[config.mk]
export PLATFORM = ihp-sg13g2
export DESIGN_NAME = postbox_input_engine
export DESIGN_NICKNAME = d
export VERILOG_FILES = /design/src/rtl/postbox_pkg.sv /design/src/rtl/postbox_txfifo.sv /design/src/rtl/postbox_input_engine.sv
export SDC_FILE = /design/constraint.sdc
export NUM_CORES = 1
export LEC_CHECK = 0
export ABC_AREA = 1
export BUFFER_PORTS_ARGS = -buffer_cell sg13g2_buf_2
export CORE_MARGIN = 20
export CORE_UTILIZATION = 58
export DETAILED_ROUTE_END_ITERATION = 16
export GPL_ROUTABILITY_DRIVEN = 0
export PLACE_DENSITY = 0.81
export REMOVE_ABC_BUFFERS = 1
export SYNTH_ARGS = -nofsm -noshare
export SYNTH_HDL_FRONTEND = slang
export SYNTH_SLANG_ARGS = --single-unit
[constraint.sdc]
create_clock -name refclk -period 1.4 [get_ports refclk]
set_input_delay 0.14 -clock refclk [delete_from_list [all_inputs] [get_ports refclk]]
set_output_delay 0.14 -clock refclk [all_outputs]
set_load 0.02 [all_outputs]
[src/rtl/postbox_pkg.sv]
// Shared definitions for the POST port INPUT engine: slot state encoding,
// the preamble ACK value and the default break length.
package postbox_pkg;

    // Slot that the next host REQ pulse will sample.
    typedef enum logic [2:0] {
        ST_PRE1,
        ST_PRE2,
        ST_X,
        ST_Y,
        ST_DATA
    } slot_e;

    // ACK value presented in both preamble slots.
    localparam logic ACK_PREAMBLE = 1'b0;

    // 25 us of REQ low at a 16 MHz refclk.
    localparam int DEFAULT_BREAK_CYCLES = 400;

endpackage

[src/rtl/postbox_txfifo.sv]
// Transmit word store for the POST port INPUT engine.
// Build option: define POSTBOX_TXFIFO_EN for a DEPTH-entry FIFO; otherwise a
// single holding register is used and DEPTH only sets the default level width.
// A write while full is dropped, even when a read happens in the same cycle.
module postbox_txfifo #(
    parameter int DATA_W = 8,
    parameter int DEPTH  = 4,
    parameter int LVL_W  = $clog2(DEPTH) + 1
) (
    input  logic              clk,
    input  logic              rst_n,
    input  logic              i_wr,
    input  logic [DATA_W-1:0] i_wr_data,
    input  logic              i_rd,
    output logic [DATA_W-1:0] o_rd_data,
    output logic              o_full,
    output logic              o_empty,
    output logic [LVL_W-1:0]  o_level
);

`ifdef POSTBOX_TXFIFO_EN
    localparam int AW = $clog2(DEPTH);

    logic [DATA_W-1:0] r_mem [DEPTH];
    logic [AW-1:0]     r_wr_ptr;
    logic [AW-1:0]     r_rd_ptr;
    logic [LVL_W-1:0]  r_level;
    logic              r_full;
    logic [LVL_W-1:0]  w_level_nxt;
    logic              w_wr_acc;
    logic              w_rd_acc;

    assign w_wr_acc = i_wr & ~r_full;
    assign w_rd_acc = i_rd & (r_level != '0);

    // Next occupancy from the accepted write/read pair.
    // NOTE: combinational blocks assign a default first so no path leaves a value held (no latch).
    always_comb begin
        w_level_nxt = r_level;
        if (w_wr_acc && !w_rd_acc) begin
            w_level_nxt = r_level + LVL_W'(1);
        end else if (!w_wr_acc && w_rd_acc) begin
            w_level_nxt = r_level - LVL_W'(1);
        end
    end

    // Word storage.
    // NOTE: the array has no reset; the level/pointers define which entries are valid.
    always_ff @(posedge clk) begin
        if (w_wr_acc) begin
            r_mem[r_wr_ptr] <= i_wr_data;
        end
    end

    // Pointers wrap naturally because DEPTH is a power of two; full is registered.
    // NOTE: sequential state uses non-blocking assignments only.
    always_ff @(posedge clk or negedge rst_n) begin
        if (!rst_n) begin
            r_wr_ptr <= '0;
            r_rd_ptr <= '0;
            r_level  <= '0;
            r_full   <= 1'b0;
        end else begin
            if (w_wr_acc) begin
                r_wr_ptr <= r_wr_ptr + AW'(1);
            end
            if (w_rd_acc) begin
                r_rd_ptr <= r_rd_ptr + AW'(1);
            end
            r_level <= w_level_nxt;
            r_full  <= (w_level_nxt == LVL_W'(DEPTH));
        end
    end

    assign o_rd_data = r_mem[r_rd_ptr];
    assign o_full    = r_full;
    assign o_empty   = (r_level == '0);
    assign o_level   = r_level;
`else
    logic [DATA_W-1:0] r_hold;
    logic              r_valid;

    // Single holding register: a write lands only when it is free.
    always_ff @(posedge clk or negedge rst_n) begin
        if (!rst_n) begin
            r_hold  <= '0;
            r_valid <= 1'b0;
        end else begin
            if (i_wr && !r_valid) begin
                r_hold  <= i_wr_data;
                r_valid <= 1'b1;
            end else if (i_rd) begin
                r_valid <= 1'b0;
            end
        end
    end

    assign o_rd_data = r_hold;
    assign o_full    = r_valid;
    assign o_empty   = ~r_valid;
    assign o_level   = LVL_W'(r_valid);
`endif

endmodule

[src/rtl/postbox_input_engine.sv]
// Pod-side POST port INPUT engine: synchronises host REQ, detects breaks and
// drives ACK with preamble, x (out_ready), y (word available) and MSB-first data.
// Build option: POSTBOX_TXFIFO_EN selects a FIFO_DEPTH-entry transmit FIFO
// instead of a single holding register.
module postbox_input_engine
    import postbox_pkg::*;
#(
    parameter int DATA_W       = 8,
    parameter int FIFO_DEPTH   = 4,
    parameter int BREAK_CYCLES = DEFAULT_BREAK_CYCLES,
    parameter int SYNC_STAGES  = 2
) (
    input  logic                          refclk,
    input  logic                          rst_n,
    input  logic                          testreq,
    output logic                          testack,
    input  logic                          out_ready,
    input  logic [DATA_W-1:0]             tx_data,
    input  logic                          tx_wr,
    output logic                          tx_full,
    output logic [$clog2(FIFO_DEPTH):0]   tx_level,
    output logic                          word_sent,
    output logic                          word_abort,
    output logic                          break_det
);

    localparam int LVL_W = $clog2(FIFO_DEPTH) + 1;
    localparam int CNT_W = (DATA_W > 1) ? $clog2(DATA_W) : 1;
    localparam int BRK_W = $clog2(BREAK_CYCLES);
    localparam logic [BRK_W-1:0] BRK_MAX  = BRK_W'(BREAK_CYCLES - 1);
    localparam logic [BRK_W-1:0] BRK_FIRE = BRK_W'(BREAK_CYCLES - 2);

    logic [SYNC_STAGES-1:0] r_sync;
    logic                   r_req_d;
    logic [BRK_W-1:0]       r_brk_cnt;
    slot_e                  r_state;
    logic                   r_ack;
    logic [DATA_W-1:0]      r_shift;
    logic [CNT_W-1:0]       r_bit_cnt;
    logic                   r_word_sent;
    logic                   r_word_abort;
    logic                   r_break_det;

    logic                   w_req;
    logic                   w_req_rise;
    logic                   w_req_edge;
    logic                   w_break;
    logic                   w_last_bit;
    logic                   w_y_load;
    logic                   w_pop;
    logic [DATA_W-1:0]      w_fifo_head;
    logic                   w_fifo_empty;

    assign w_req      = r_sync[SYNC_STAGES-1];
    assign w_req_rise = w_req & ~r_req_d;
    assign w_req_edge = w_req ^ r_req_d;

    // Break fires on the cycle the low-time counter reaches its saturation value.
    assign w_break    = ~w_req & ~w_req_edge & (r_brk_cnt == BRK_FIRE);

    assign w_last_bit = (r_bit_cnt == CNT_W'(DATA_W - 1));

    // A y slot is (re)loaded after X, after a y=0 pulse, and after the last data bit.
    // r_ack holds y while in ST_Y. A break can never coincide with a rise.
    assign w_y_load = w_req_rise &
                      ((r_state == ST_X) ||
                       ((r_state == ST_Y) && !r_ack) ||
                       ((r_state == ST_DATA) && w_last_bit));
    assign w_pop    = w_y_load & ~w_fifo_empty;

    postbox_txfifo #(
        .DATA_W (DATA_W),
        .DEPTH  (FIFO_DEPTH),
        .LVL_W  (LVL_W)
    ) u_txfifo (
        .clk       (refclk),
        .rst_n     (rst_n),
        .i_wr      (tx_wr),
        .i_wr_data (tx_data),
        .i_rd      (w_pop),
        .o_rd_data (w_fifo_head),
        .o_full    (tx_full),
        .o_empty   (w_fifo_empty),
        .o_level   (tx_level)
    );

    // REQ synchroniser plus one delayed copy for edge detection.
    always_ff @(posedge refclk or negedge rst_n) begin
        if (!rst_n) begin
            r_sync  <= '0;
            r_req_d <= 1'b0;
        end else begin
            r_sync  <= {r_sync[SYNC_STAGES-2:0], testreq};
            r_req_d <= w_req;
        end
    end

    // Low-time counter: cleared by any REQ edge, saturates so a break fires once.
    always_ff @(posedge refclk or negedge rst_n) begin
        if (!rst_n) begin
            r_brk_cnt <= '0;
        end else if (w_req_edge) begin
            r_brk_cnt <= '0;
        end else if (!w_req && (r_brk_cnt != BRK_MAX)) begin
            r_brk_cnt <= r_brk_cnt + BRK_W'(1);
        end
    end

    // Slot FSM: r_ack always holds the bit the next REQ rise will sample.
    always_ff @(posedge refclk or negedge rst_n) begin
        if (!rst_n) begin
            r_state      <= ST_PRE1;
            r_ack        <= ACK_PREAMBLE;
            r_shift      <= '0;
            r_bit_cnt    <= '0;
            r_word_sent  <= 1'b0;
            r_word_abort <= 1'b0;
            r_break_det  <= 1'b0;
        end else begin
            r_word_sent  <= 1'b0;
            r_word_abort <= 1'b0;
            r_break_det  <= 1'b0;
            if (w_break) begin
                // Any word already popped is dropped; the FIFO itself is not touched.
                r_state      <= ST_PRE1;
                r_ack        <= ACK_PREAMBLE;
                r_shift      <= '0;
                r_bit_cnt    <= '0;
                r_break_det  <= 1'b1;
                r_word_abort <= (r_state == ST_DATA);
            end else if (w_y_load) begin
                r_state     <= ST_Y;
                r_ack       <= ~w_fifo_empty;
                r_word_sent <= (r_state == ST_DATA);
                if (!w_fifo_empty) begin
                    r_shift <= w_fifo_head;
                end
            end else if (w_req_rise) begin
                case (r_state)
                    ST_PRE1: begin
                        r_state <= ST_PRE2;
                        r_ack   <= ACK_PREAMBLE;
                    end
                    ST_PRE2: begin
                        r_state <= ST_X;
                        r_ack   <= out_ready;
                    end
                    ST_Y: begin
                        // y=1 was just sampled: present the MSB of the loaded word.
                        r_state   <= ST_DATA;
                        r_ack     <= r_shift[DATA_W-1];
                        r_shift   <= {r_shift[DATA_W-2:0], 1'b0};
                        r_bit_cnt <= '0;
                    end
                    ST_DATA: begin
                        r_ack     <= r_shift[DATA_W-1];
                        r_shift   <= {r_shift[DATA_W-2:0], 1'b0};
                        r_bit_cnt <= r_bit_cnt + CNT_W'(1);
                    end
                    default: begin
                        r_state <= ST_PRE1;
                        r_ack   <= ACK_PREAMBLE;
                    end
                endcase
            end
        end
    end

    assign testack    = r_ack;
    assign word_sent  = r_word_sent;
    assign word_abort = r_word_abort;
    assign break_det  = r_break_det;

endmodule

==> results of run 1 <==
-- timing repair --
action	CTS	global route
hold endpoints to repair	1	0
hold buffers	1	0
resized for setup	0	1
setup endpoints to repair	0	4
-- sequential cells by signal, indices dropped and copies added, names as in the netlist, 2 cells and up --
register / count
r_bit_cnt: 3
r_state: 3
r_sync: 2
r_brk_cnt: 9
u_txfifo.o_rd_data: 8
r_shift: 8
-- per-stage QoR --
stage	util, %	instance area [sq um]	instances	worst slack [ns]	power (W)
floorplan	-	3470	232	0.175	0.00252
global placement	67.2	3750	266	0.271	0.00269
detailed placement	67.2	3750	266	0.173	0.00271
CTS	69.9	3900	277	0.150	0.00319
global route	69.9	3910	277	0.116	0.00333
finish	69.9	3910	277	0.225	0.00318
-- synth_stat cells, drive strengths merged --
cell / instances
nand2b: 3
o21ai: 8
nand3b: 1
nor2: 27
mux2: 1
a21oi: 22
inv: 34
nand2: 46
nand4: 1
xnor2: 1
nor3: 7
dfrbpq: 39
buf: 8
nand3: 26
tielo: 1
nor2b: 14
-- cells in the final DEF, fill, tap and decap left out --
| master | instances |
|---|---|
| a21oi_1 | 22 |
| buf_1 | 14 |
| buf_2 | 20 |
| buf_4 | 9 |
| dfrbpq_1 | 39 |
| dlygate4sd3_1 | 1 |
| inv_1 | 34 |
| inv_4 | 1 |
| mux2_1 | 1 |
| nand2_1 | 38 |
| nand2_2 | 8 |
| nand2b_1 | 3 |
| nand3_1 | 26 |
| nand3b_1 | 1 |
| nand4_1 | 1 |
| nor2_1 | 25 |
| nor2_2 | 2 |
| nor2b_1 | 14 |
| nor3_1 | 6 |
| nor3_2 | 1 |
| o21ai_1 | 8 |
| tielo | 2 |
| xnor2_1 | 1 |
-- area by class of cell --
type / instances / area [sq um]
Tie cell: 2 / 14.5
Inverter: 34 / 191
Fill cell: 272 / 1680
Sequential cell: 39 / 1910
Clock inverter: 1 / 5.44
Multi-Input combinational cell: 157 / 1360
Timing Repair Buffer: 35 / 299
Clock buffer: 9 / 131
-- worst max-delay path: cells and delay by family, from the launching register on --
kind,cells,cell delay [ns]
flip-flops,1,0.23
AND/OR/NAND/NOR,8,0.61
AO/OA/AOI/OAI,1,0.08
buffers and inverters,1,0.15
-- path summary, 6_finish.rpt --
check / startpoint / slack (ns) / to
min: tx_data[1] / 0.1 / u_txfifo.o_rd_data[1]$_DFFE_PN0P_
max in group asynchronous: rst_n / 0.83 / r_brk_cnt[3]$_DFFE_PN0P_
max reg2reg: r_state[0]$_DFFE_PN0P_ / 0.23 / r_shift[5]$_DFFE_PN0P_
max: r_state[0]$_DFFE_PN0P_ / 0.23 / r_shift[5]$_DFFE_PN0P_
min in group asynchronous: rst_n / 0.12 / r_state[1]$_DFFE_PN0P_
min reg2reg: r_sync[0]$_DFF_PN0_ / 0.21 / r_sync[1]$_DFF_PN0_
-- kinds of logic (layout without fill, tap and decap cells) --
group | Yosys count | after routing | share of synthesized area [%]
AND/OR/NAND/NOR | 125 | 125 | 29.6
buffers and inverters | 42 | 79 | 7.59
flip-flops | 39 | 39 | 54.0
other | 1 | 2 | 0.205
AO/OA/AOI/OAI | 30 | 30 | 7.69
multiplexers | 1 | 1 | 0.513
XOR/XNOR | 1 | 1 | 0.410
-- layer usage --
| metal | global-route usage, % | share of wire (%) | vias up |
|---|---|---|---|
| Metal1 | - | - | 859 |
| Metal2 | 13.1 | 53 | 648 |
| Metal3 | 9.53 | 46 | 18 |
| Metal4 | 0 | 1.2 | 0 |
| Metal5 | 0 | 0 | - |
-- power by group --
| group | total, W | switching [W] | internal [W] |
|---|---|---|---|
| sequential | 0.00204 | 0.000105 | 0.00193 |
| clock | 0.000473 | 0.000236 | 0.000237 |
| combinational | 0.000664 | 0.000391 | 0.000273 |
==> results.cfg, run 1 <==
[outcome]
status = completed

[setup_path]
critPathSlowestCell = dfrbpq_1
crit_path_cell_trace = nor2_1 -> nand2_2 -> nand2_1 -> nand2_1 -> nand2_1 -> nand2_2 -> nand2_2 -> buf_1 -> nor2b_1 -> a21oi_1
crit_required_ns = 1.49
cp_max_fo = 7
slowest_delay_ns = 0.23
start_kind = flop
worstSetupPathType = reg2reg
arrival_ns = 1.27
cp-end-kind = flop
r2r_cells = 10

[detailed_routing]
wl_per_cell_um = 18.6
wl_um = 5160
first_pass_iters = 4
drt-initial-drc-count = 66
wl_metal4_um = 64
metal3_length_um = 2380
viasPerCell = 5.51
drt-metal2-wl_um = 2710
drc = 0
vias = 1525
ant_nets = 0

[synthesis]
ys_types = 22
ys_seq_elements = 39
synth.top_cells.by_area = dfrbpq_1 (54%), nand2_1 (7.8%), nand3_1 (6.7%)
ys.warnings.count = 1
syn_inst = 239
synth_top_area_cell = dfrbpq_1
avgSynthCellArea_sq_um = 14.8
ys_seq_area_share_pct = 54.0
yosysTopAreaCellShare_pct = 54.0
syn_area_sq_um = 3540

[die]
fp.dieW_um = 118
tap_cells = 0
ios = 21
start_util_pct = 63.4
fp-row-count = 19
core-area_sq_um = 5580
die_area_sq_um = 13900
die_h_um = 118

[placement]
io_buffers = 18
dp_hpwl_um = 4000

[cts]
path_clk_slew_ns = 0.04
cts_tree = done
cts.sinks = 39
cts_root_buf = buf_4
cts_buffers = 9
insertion_delay_ns = 0.22
cts-htree-levels = 3
cts.path.max_buffers = 2
cts_setup_buffers = 0

[worst_hold_path]
holdPathStages = 3
hold_path_class = in2reg

[sta]
maxSlewViolCount = 0
worst_slew_pin_slew_ns = 0.329
hold_ws_ns = 0.0957
max_slew_margin_pct = 86.9
hold_viol = 0
final.min_clock_period_ns = 1.17
setup_viol = 0
skew_ns = 0.00351
drv_fanout = 0
finalCritPeriodShare_pct = 83.9
rsz0062_at_grt = false
final.setup.tns_ns = 0
fmax_mhz = 851

[cells_and_area]
synthToLayoutAreaGrowth_pct = 10.4
antenna_cells = 0
drive_above_1_share_pct = 14.8
nets = 291

[run]
maxCapViolations = 0

[global_routing]
grt_pass1_vias = 1555
grt_start_max_net_pins = 9
grt-ovfl-total = 0
antenna_found_initial = 0
grtUsageTotal_pct = 5.54
grt_pass1_wl_um = 8450

[pwr]
vdd_drop_max_mv = 9.04
p_leak_nw = 125
power.density_nw_per_um2 = 813
Power figures use the tool's default switching activity.
==> run 2, diff against run 1 <==
--- a/config.mk
+++ b/config.mk
@@ -5,13 +5,13 @@
 export SDC_FILE = /design/constraint.sdc
 export NUM_CORES = 1
 export LEC_CHECK = 0
-export ABC_AREA = 1
+export ABC_AREA = 0
 export BUFFER_PORTS_ARGS = -buffer_cell sg13g2_buf_2
 export CORE_MARGIN = 20
-export CORE_UTILIZATION = 58
+export CORE_UTILIZATION = 52
 export DETAILED_ROUTE_END_ITERATION = 16
 export GPL_ROUTABILITY_DRIVEN = 0
-export PLACE_DENSITY = 0.81
+export PLACE_DENSITY = 0.77
 export REMOVE_ABC_BUFFERS = 1
 export SYNTH_ARGS = -nofsm -noshare
 export SYNTH_HDL_FRONTEND = slang
==> constraint.sdc (replaced) <==
create_clock -name refclk -period 1 [get_ports refclk]
set_input_delay 0.1 -clock refclk [delete_from_list [all_inputs] [get_ports refclk]]
set_output_delay 0.1 -clock refclk [all_outputs]
set_load 0.02 [all_outputs]
==> run 2 against run 1 <==
Effect of this change:
- the flow now finishes with violations (negative setup slack)
- hold slack worse by 0.026 ns
- synthesized cell count down 19%
- critical path depth down 2
- sequential power up 34%
- combinational power up 25%
- via count up 11%
- utilization down 0.22 points
- clock power up 40%
- final cell count down 2.2%
- sequential share of layout area down 3.7 points
- design area up 8.8%
==> results.cfg, run 2 <==
[cells_and_area]
drive_above_1_share_pct = 28.0
final_common_cell = buf_1
synthToLayoutAreaGrowth_pct = 24.6
nets = 285
largest_register_ffs = 9
antenna_cells = 0
regMostFlops = r_brk_cnt
stdcell_area_sq_um = 4250
utilization_pct = 69.7
final_cell_mix = buf_1 (42), o21ai_1 (35), dfrbpq_1 (33), buf_2 (32), nand2_1 (11)
finalNonFillerCells = 271

[setup_path]
worstSetupPathType = reg2reg
arrival_ns = 1.24
crit_family = compound AO/OA/AOI/OAI gates
r2r_cells = 8
cp_max_fo = 7
crit_path_cell_trace = nor2_2 -> buf_1 -> a22oi_1 -> o21ai_1 -> nor2b_2 -> buf_2 -> a21oi_1 -> o21ai_1
worstReg2RegEnd = r_shift[5]$_DFFE_PN0P_
cp.buffers_inverters = 2
cp-end-kind = flop
critPathSlowestCell = dfrbpq_2
cpMostUsedCell = o21ai_1
crit_required_ns = 1.09
slowest_delay_ns = 0.19
r2r_start = r_state[0]$_DFFE_PN0P_
rrSetupSlack_ns = -0.15
start_kind = flop

[detailed_routing]
wl_um = 6370
vias = 1690
first_pass_iters = 4
viasPerCell = 6.24
ant_nets = 0
top_layer = Metal4
drt-metal2-wl_um = 3440
wl_metal4_um = 317
wl_per_cell_um = 23.5
drc = 0
drt-initial-drc-count = 87
metal3_length_um = 2600

[cts]
cts_root_buf = buf_4
cts.sinks = 39
path_clk_slew_ns = 0.04
insertion_delay_ns = 0.22
cts_buffers = 9
cts.path.max_buffers = 2
cts_tree = done
cts-htree-levels = 3

[pwr]
swShare_pct = 21.3
p_leak_nw = 145
p_sw_w = 0.000903
power.density_nw_per_um2 = 996
power_w = 0.00423
seq_power_share_pct = 64.7
clockPowerShare_pct = 15.6
vdd_drop_max_mv = 12.0
p_comb_share_pct = 19.7
cellInternalPower_w = 0.00333

[global_routing]
grt_pass1_wl_um = 9950
grt_pass1_vias = 1632
grt-ovfl-total = 0
antenna_found_initial = 0
grtUsageTotal_pct = 6.17
grt_start_max_net_pins = 9

[die]
fp-row-count = 20
die_h_um = 121
die_area_sq_um = 14600
fp.dieW_um = 121
ios = 21
core-area_sq_um = 6100
start_util_pct = 56.0
tap_cells = 0

[sta]
final.min_clock_period_ns = 1.15
setup_viol = 16
setup_slack_ns = -0.154
finalCritPeriodShare_pct = 115
final.setup.tns_ns = -1.86
drv_fanout = 0
worst_slew_pin_slew_ns = 0.216
fmax_mhz = 866
maxSlewViolCount = 0
skew_ns = 0.00392
rsz0062_at_grt = true
max_slew_margin_pct = 91.4
hold_viol = 0

[synthesis]
syn_inst = 194
synth.top_cells.by_area = dfrbpq_1 (56%), o21ai_1 (9.3%), mux2_1 (4.8%)
synthXorXnorAreaFrac_pct = 0.851
synthMuxAreaShare_pct = 4.79
syn_area_sq_um = 3410
avgSynthCellArea_sq_um = 17.6
ys_seq_area_share_pct = 56.0
synth_top_area_cell = dfrbpq_1
ys_seq_elements = 39
synth_flop_cell = dfrbpq_1
yosysTopAreaCellShare_pct = 56.0
synth_comb_area_leader = simple AND/OR/NAND/NOR gates
ys.warnings.count = 1
synth.most_common_cell = dfrbpq_1
ys_types = 28
yosys-top-cells-count = dfrbpq_1 (39), o21ai_1 (35), nand2_1 (16), a21oi_1 (13)
synth-simple-area-share_pct = 18.5
synth_compound_area_share_pct = 14.9

[placement]
dpl_cell_area_sq_um = 3890
io_buffers = 18
dp_hpwl_um = 4850
place_inst = 256

[worst_hold_path]
holdPathStages = 2
hold_path_class = in2reg
hold_end = u_txfifo.o_rd_data[0]$_DFFE_PN0P_
hold_start = tx_data[0]

[outcome]
failed_checks = negative setup slack
status = complete, but fails checks

[run]
maxCapViolations = 0
run 2: cell count changes after synthesis, moves of 5 or more:
cell,before,now
nor2b_1,14,3
inv_1,33,7
nand3_1,26,8
and2_1,0,6
nand2_2,8,0
o21ai_1,8,35
nand3b_1,1,7
nor3_1,6,1
a21oi_1,22,13
buf_1,5,10
nand2_1,38,16
mux2_1,1,9
nor2_1,26,10
run 2: metrics by stage:
step	hold WS, ns	worst slack [ns]
global placement	0.191	-0.109
finish	0.0702	-0.154
global route	0.0488	-0.211
detailed placement	0.191	-0.174
CTS	0.0575	-0.131
floorplan	0.132	-0.577
run 2: logic make-up after synthesis:
logic type      after synthesis
other cells                   1
flops                        39
mux                           9
compound gates               54
buf+inv                      21
simple gates                 68
xor+xnor                      2
run 2: what timing repair did:
item                                   4_1_cts  5_1_grt
endpoints found under the hold margin        1        0
pin swaps                                   13       11
hold buffers                                 1        0
setup buffers                                2        9
setup endpoints to repair                   17       24
gates resized for setup                     14       28
run 2: per-layer routing:
metal   vias to the layer above  GRT usage [%]
Metal1                      857              -
Metal4                        0              0
Metal2                      760           16.5
Metal5                        -              0
Metal3                       73           9.11
run 2: worst max-delay path by stage:
stage | to | from | cells past startpoint
after floorplan | r_bit_cnt[1]$_DFFE_PN0P_ | r_brk_cnt[1]$_DFFE_PN0P_ | 6
after CTS | r_shift[5]$_DFFE_PN0P_ | r_state[0]$_DFFE_PN0P_ | 6
after global placement | r_bit_cnt[1]$_DFFE_PN0P_ | r_state[1]$_DFFE_PN0P_ | 6
after global routing | r_shift[0]$_DFFE_PN0P_ | r_bit_cnt[0]$_DFFE_PN0P_ | 8
after detailed placement | r_shift[6]$_DFFE_PN0P_ | r_state[1]$_DFFE_PN0P_ | 7
final | r_shift[5]$_DFFE_PN0P_ | r_state[0]$_DFFE_PN0P_ | 8
run 2: final cells by class:
| cell class | instances | area [sq um] |
|---|---|---|
| multi-input combinational | 133 | 1420 |
| sequential | 39 | 1920 |
| fill | 272 | 1850 |
| timing repair buffer | 80 | 720 |
| clock inverter | 1 | 5.44 |
| clock buffer | 9 | 131 |
| inverter | 7 | 38.1 |
| tie | 2 | 14.5 |
run 2: worst register-to-register path, stage delays in order, from the launching register on:
cell and delay [ns]:
dfrbpq_2 0.19, nor2_2 0.07, buf_1 0.09, a22oi_1 0.08, o21ai_1 0.12, nor2b_2 0.19
buf_2 0.15, a21oi_1 0.06, o21ai_1 0.09
run 2: power by group through the flow:
stage	clock, W	sequential (W)	combinational, W
floorplan	0	0.00272	0.000435
global placement	0	0.00272	0.000697
detailed placement	0	0.00274	0.000748
CTS	0.000688	0.00272	0.000775
global route	0.000744	0.00276	0.000900
finish	0.000662	0.00274	0.000833
==> run 3, diff against run 2 <==
--- a/config.mk
+++ b/config.mk
@@ -7,7 +7,7 @@
 export LEC_CHECK = 0
 export ABC_AREA = 0
 export BUFFER_PORTS_ARGS = -buffer_cell sg13g2_buf_2
-export CORE_MARGIN = 20
+export CORE_MARGIN = 30
 export CORE_UTILIZATION = 52
 export DETAILED_ROUTE_END_ITERATION = 16
 export GPL_ROUTABILITY_DRIVEN = 0
==> run 3 against run 2 <==
Effect of this change:
- global-route usage fell by 1.9 points
- the run still ends with negative setup slack unresolved
- first-iteration DRC count rose by 9.2%
- critical path type unchanged
- critical endpoint is now r_shift[4]$_DFFE_PN0P_
- register-to-register slack got worse by 0.02 ns
- routed wire length fell by 3.4%
- non-clock buffer count rose by 3
- design area fell by 0.47%
- via count fell by 4.9%
- flip-flop and latch count did not move
- critical path depth did not move
==> results.cfg, run 3 (synthesized netlist as in run 2, its figures left out) <==
[global_routing]
grtUsageTotal_pct = 4.29
grt-ovfl-total = 0
grt_pass1_vias = 1633
grt_start_max_net_pins = 9
grt_pass1_wl_um = 9660
antenna_found_initial = 0

[cts]
cts_buffers = 9
cts_tree = done
cts-htree-levels = 3
cts.path.max_buffers = 2
insertion_delay_ns = 0.22
cts_root_buf = buf_4
cts.sinks = 39
path_clk_slew_ns = 0.04

[setup_path]
crit_required_ns = 1.10
cp_max_fo = 8
worstSetupPathType = reg2reg
crit_path_cell_trace = nor2_2 -> nand4_1 -> a21oi_2 -> buf_4 -> nand2_1 -> buf_4 -> nand3b_1 -> o21ai_1
slowest_delay_ns = 0.21
arrival_ns = 1.28
start_kind = flop
critPathSlowestCell = dfrbpq_2
cpMostUsedCell = buf_4
cp-end-kind = flop

[sta]
fmax_mhz = 849
final.min_clock_period_ns = 1.18
setup_slack_ns = -0.178
setup_viol = 19
rsz0062_at_grt = true
hold_viol = 0
maxSlewViolCount = 0
max_slew_margin_pct = 90.1
drv_fanout = 0
final.setup.tns_ns = -1.92
worst_slew_pin_slew_ns = 0.247
finalCritPeriodShare_pct = 118
skew_ns = 0.00714

[placement]
io_buffers = 18
dp_hpwl_um = 4500
dp_slack_ns = -0.171
dpl_cell_area_sq_um = 3890

[detailed_routing]
wl_per_cell_um = 22.4
drc = 0
wl_um = 6150
vias = 1608
drt-initial-drc-count = 95
first_pass_iters = 4
ant_nets = 0
viasPerCell = 5.87

[die]
die_area_sq_um = 19900
fp-row-count = 21
ios = 21
tap_cells = 0
core-area_sq_um = 6400
die_h_um = 141
start_util_pct = 53.3
fp.dieW_um = 141

[cells_and_area]
nets = 288
largest_register_ffs = 9
regMostFlops = r_brk_cnt
final_cell_mix = buf_1 (44), dfrbpq_1 (36), o21ai_1 (35), buf_2 (32)
final_common_cell = buf_1
synthToLayoutAreaGrowth_pct = 24.0
antenna_cells = 0
stdcell_area_sq_um = 4230
drive_above_1_share_pct = 24.5

[pwr]
seq_power_share_pct = 65.0
clockPowerShare_pct = 16.0
swShare_pct = 20.7
p_sw_w = 0.000867
p_comb_share_pct = 19.0
power.density_nw_per_um2 = 989
cellInternalPower_w = 0.00332
p_leak_nw = 161
vdd_drop_max_mv = 10.8

[run]
maxCapViolations = 0

[outcome]
status = complete, but fails checks
failed_checks = negative setup slack

[worst_hold_path]
hold_path_class = in2reg
## run 3: final timing paths
| check | from | end | slack, ns | cells after the start |
|---|---|---|---|---|
| worst max-delay path | r_state[1]$_DFFE_PN0P_ | r_shift[4]$_DFFE_PN0P_ | -0.18 | 8 |
| worst min-delay path | tx_data[5] | u_txfifo.o_rd_data[5]$_DFFE_PN0P_ | 0.07 | 2 |
| worst max register to register | r_state[1]$_DFFE_PN0P_ | r_shift[4]$_DFFE_PN0P_ | -0.18 | 8 |
| worst min register to register | r_sync[0]$_DFF_PN0_ | r_sync[1]$_DFF_PN0_ | 0.20 | 0 |
| max in group asynchronous | rst_n | r_bit_cnt[0]$_DFFE_PN0P_ | 0.56 | 2 |
| min in group asynchronous | rst_n | r_shift[0]$_DFFE_PN0P_ | 0.12 | 1 |
## run 3: worst max-delay path, delay by kind of cell (launching register included)
kind	cells	cell delay [ns]
AOI/OAI and AO/OA	2	0.21
DFF	1	0.21
buffers and inverters	2	0.25
and+or+nand+nor	4	0.37
## run 3: power groups by stage
stage	logic, W	clock network, W	registers, W
CTS	0.000769	0.000682	0.00272
finish	0.000796	0.000670	0.00272
global placement	0.000716	0	0.00273
detailed placement	0.000734	0	0.00274
floorplan	0.000435	0	0.00272
global route	0.000871	0.000728	0.00275
## run 3: per-stage QoR
step / instances / util (%) / total power (W) / hold slack (ns)
final: 274 / 66.1 / 0.00418 / 0.0689
after global routing: 274 / 66.1 / 0.00435 / 0.0486
after CTS: 276 / 65.3 / 0.00417 / 0.0619
after detailed placement: 254 / 60.8 / 0.00347 / 0.186
after global placement: 254 / 60.8 / 0.00344 / 0.185
after floorplan: 181 / - / 0.00316 / 0.132
## run 3: layout make-up
type                       instances  area (sq um)
clock buffer                       9           131
clock inverter                     1          5.44
fill                             319          2170
inverter                           7          38.1
multi-input combinational        133          1390
sequential                        39          1920
tie                                2          14.5
timing repair buffer              83           740
## run 3: routing by layer
| metal | wire, um | vias up | GRT usage [%] |
|---|---|---|---|
| Metal1 | - | 857 | - |
| Metal2 | 3240 | 717 | 10.5 |
| Metal3 | 2760 | 34 | 7.07 |
| Metal4 | 154 | 0 | 0 |
| Metal5 | 0 | - | 0 |
## run 3: what timing repair did
item	4_1_cts	5_1_grt
hold buffers	1	0
resized for setup	14	20
setup buffers	13	8
pin swaps	10	7
hold endpoints to repair	1	0
endpoints found under the setup margin	16	28
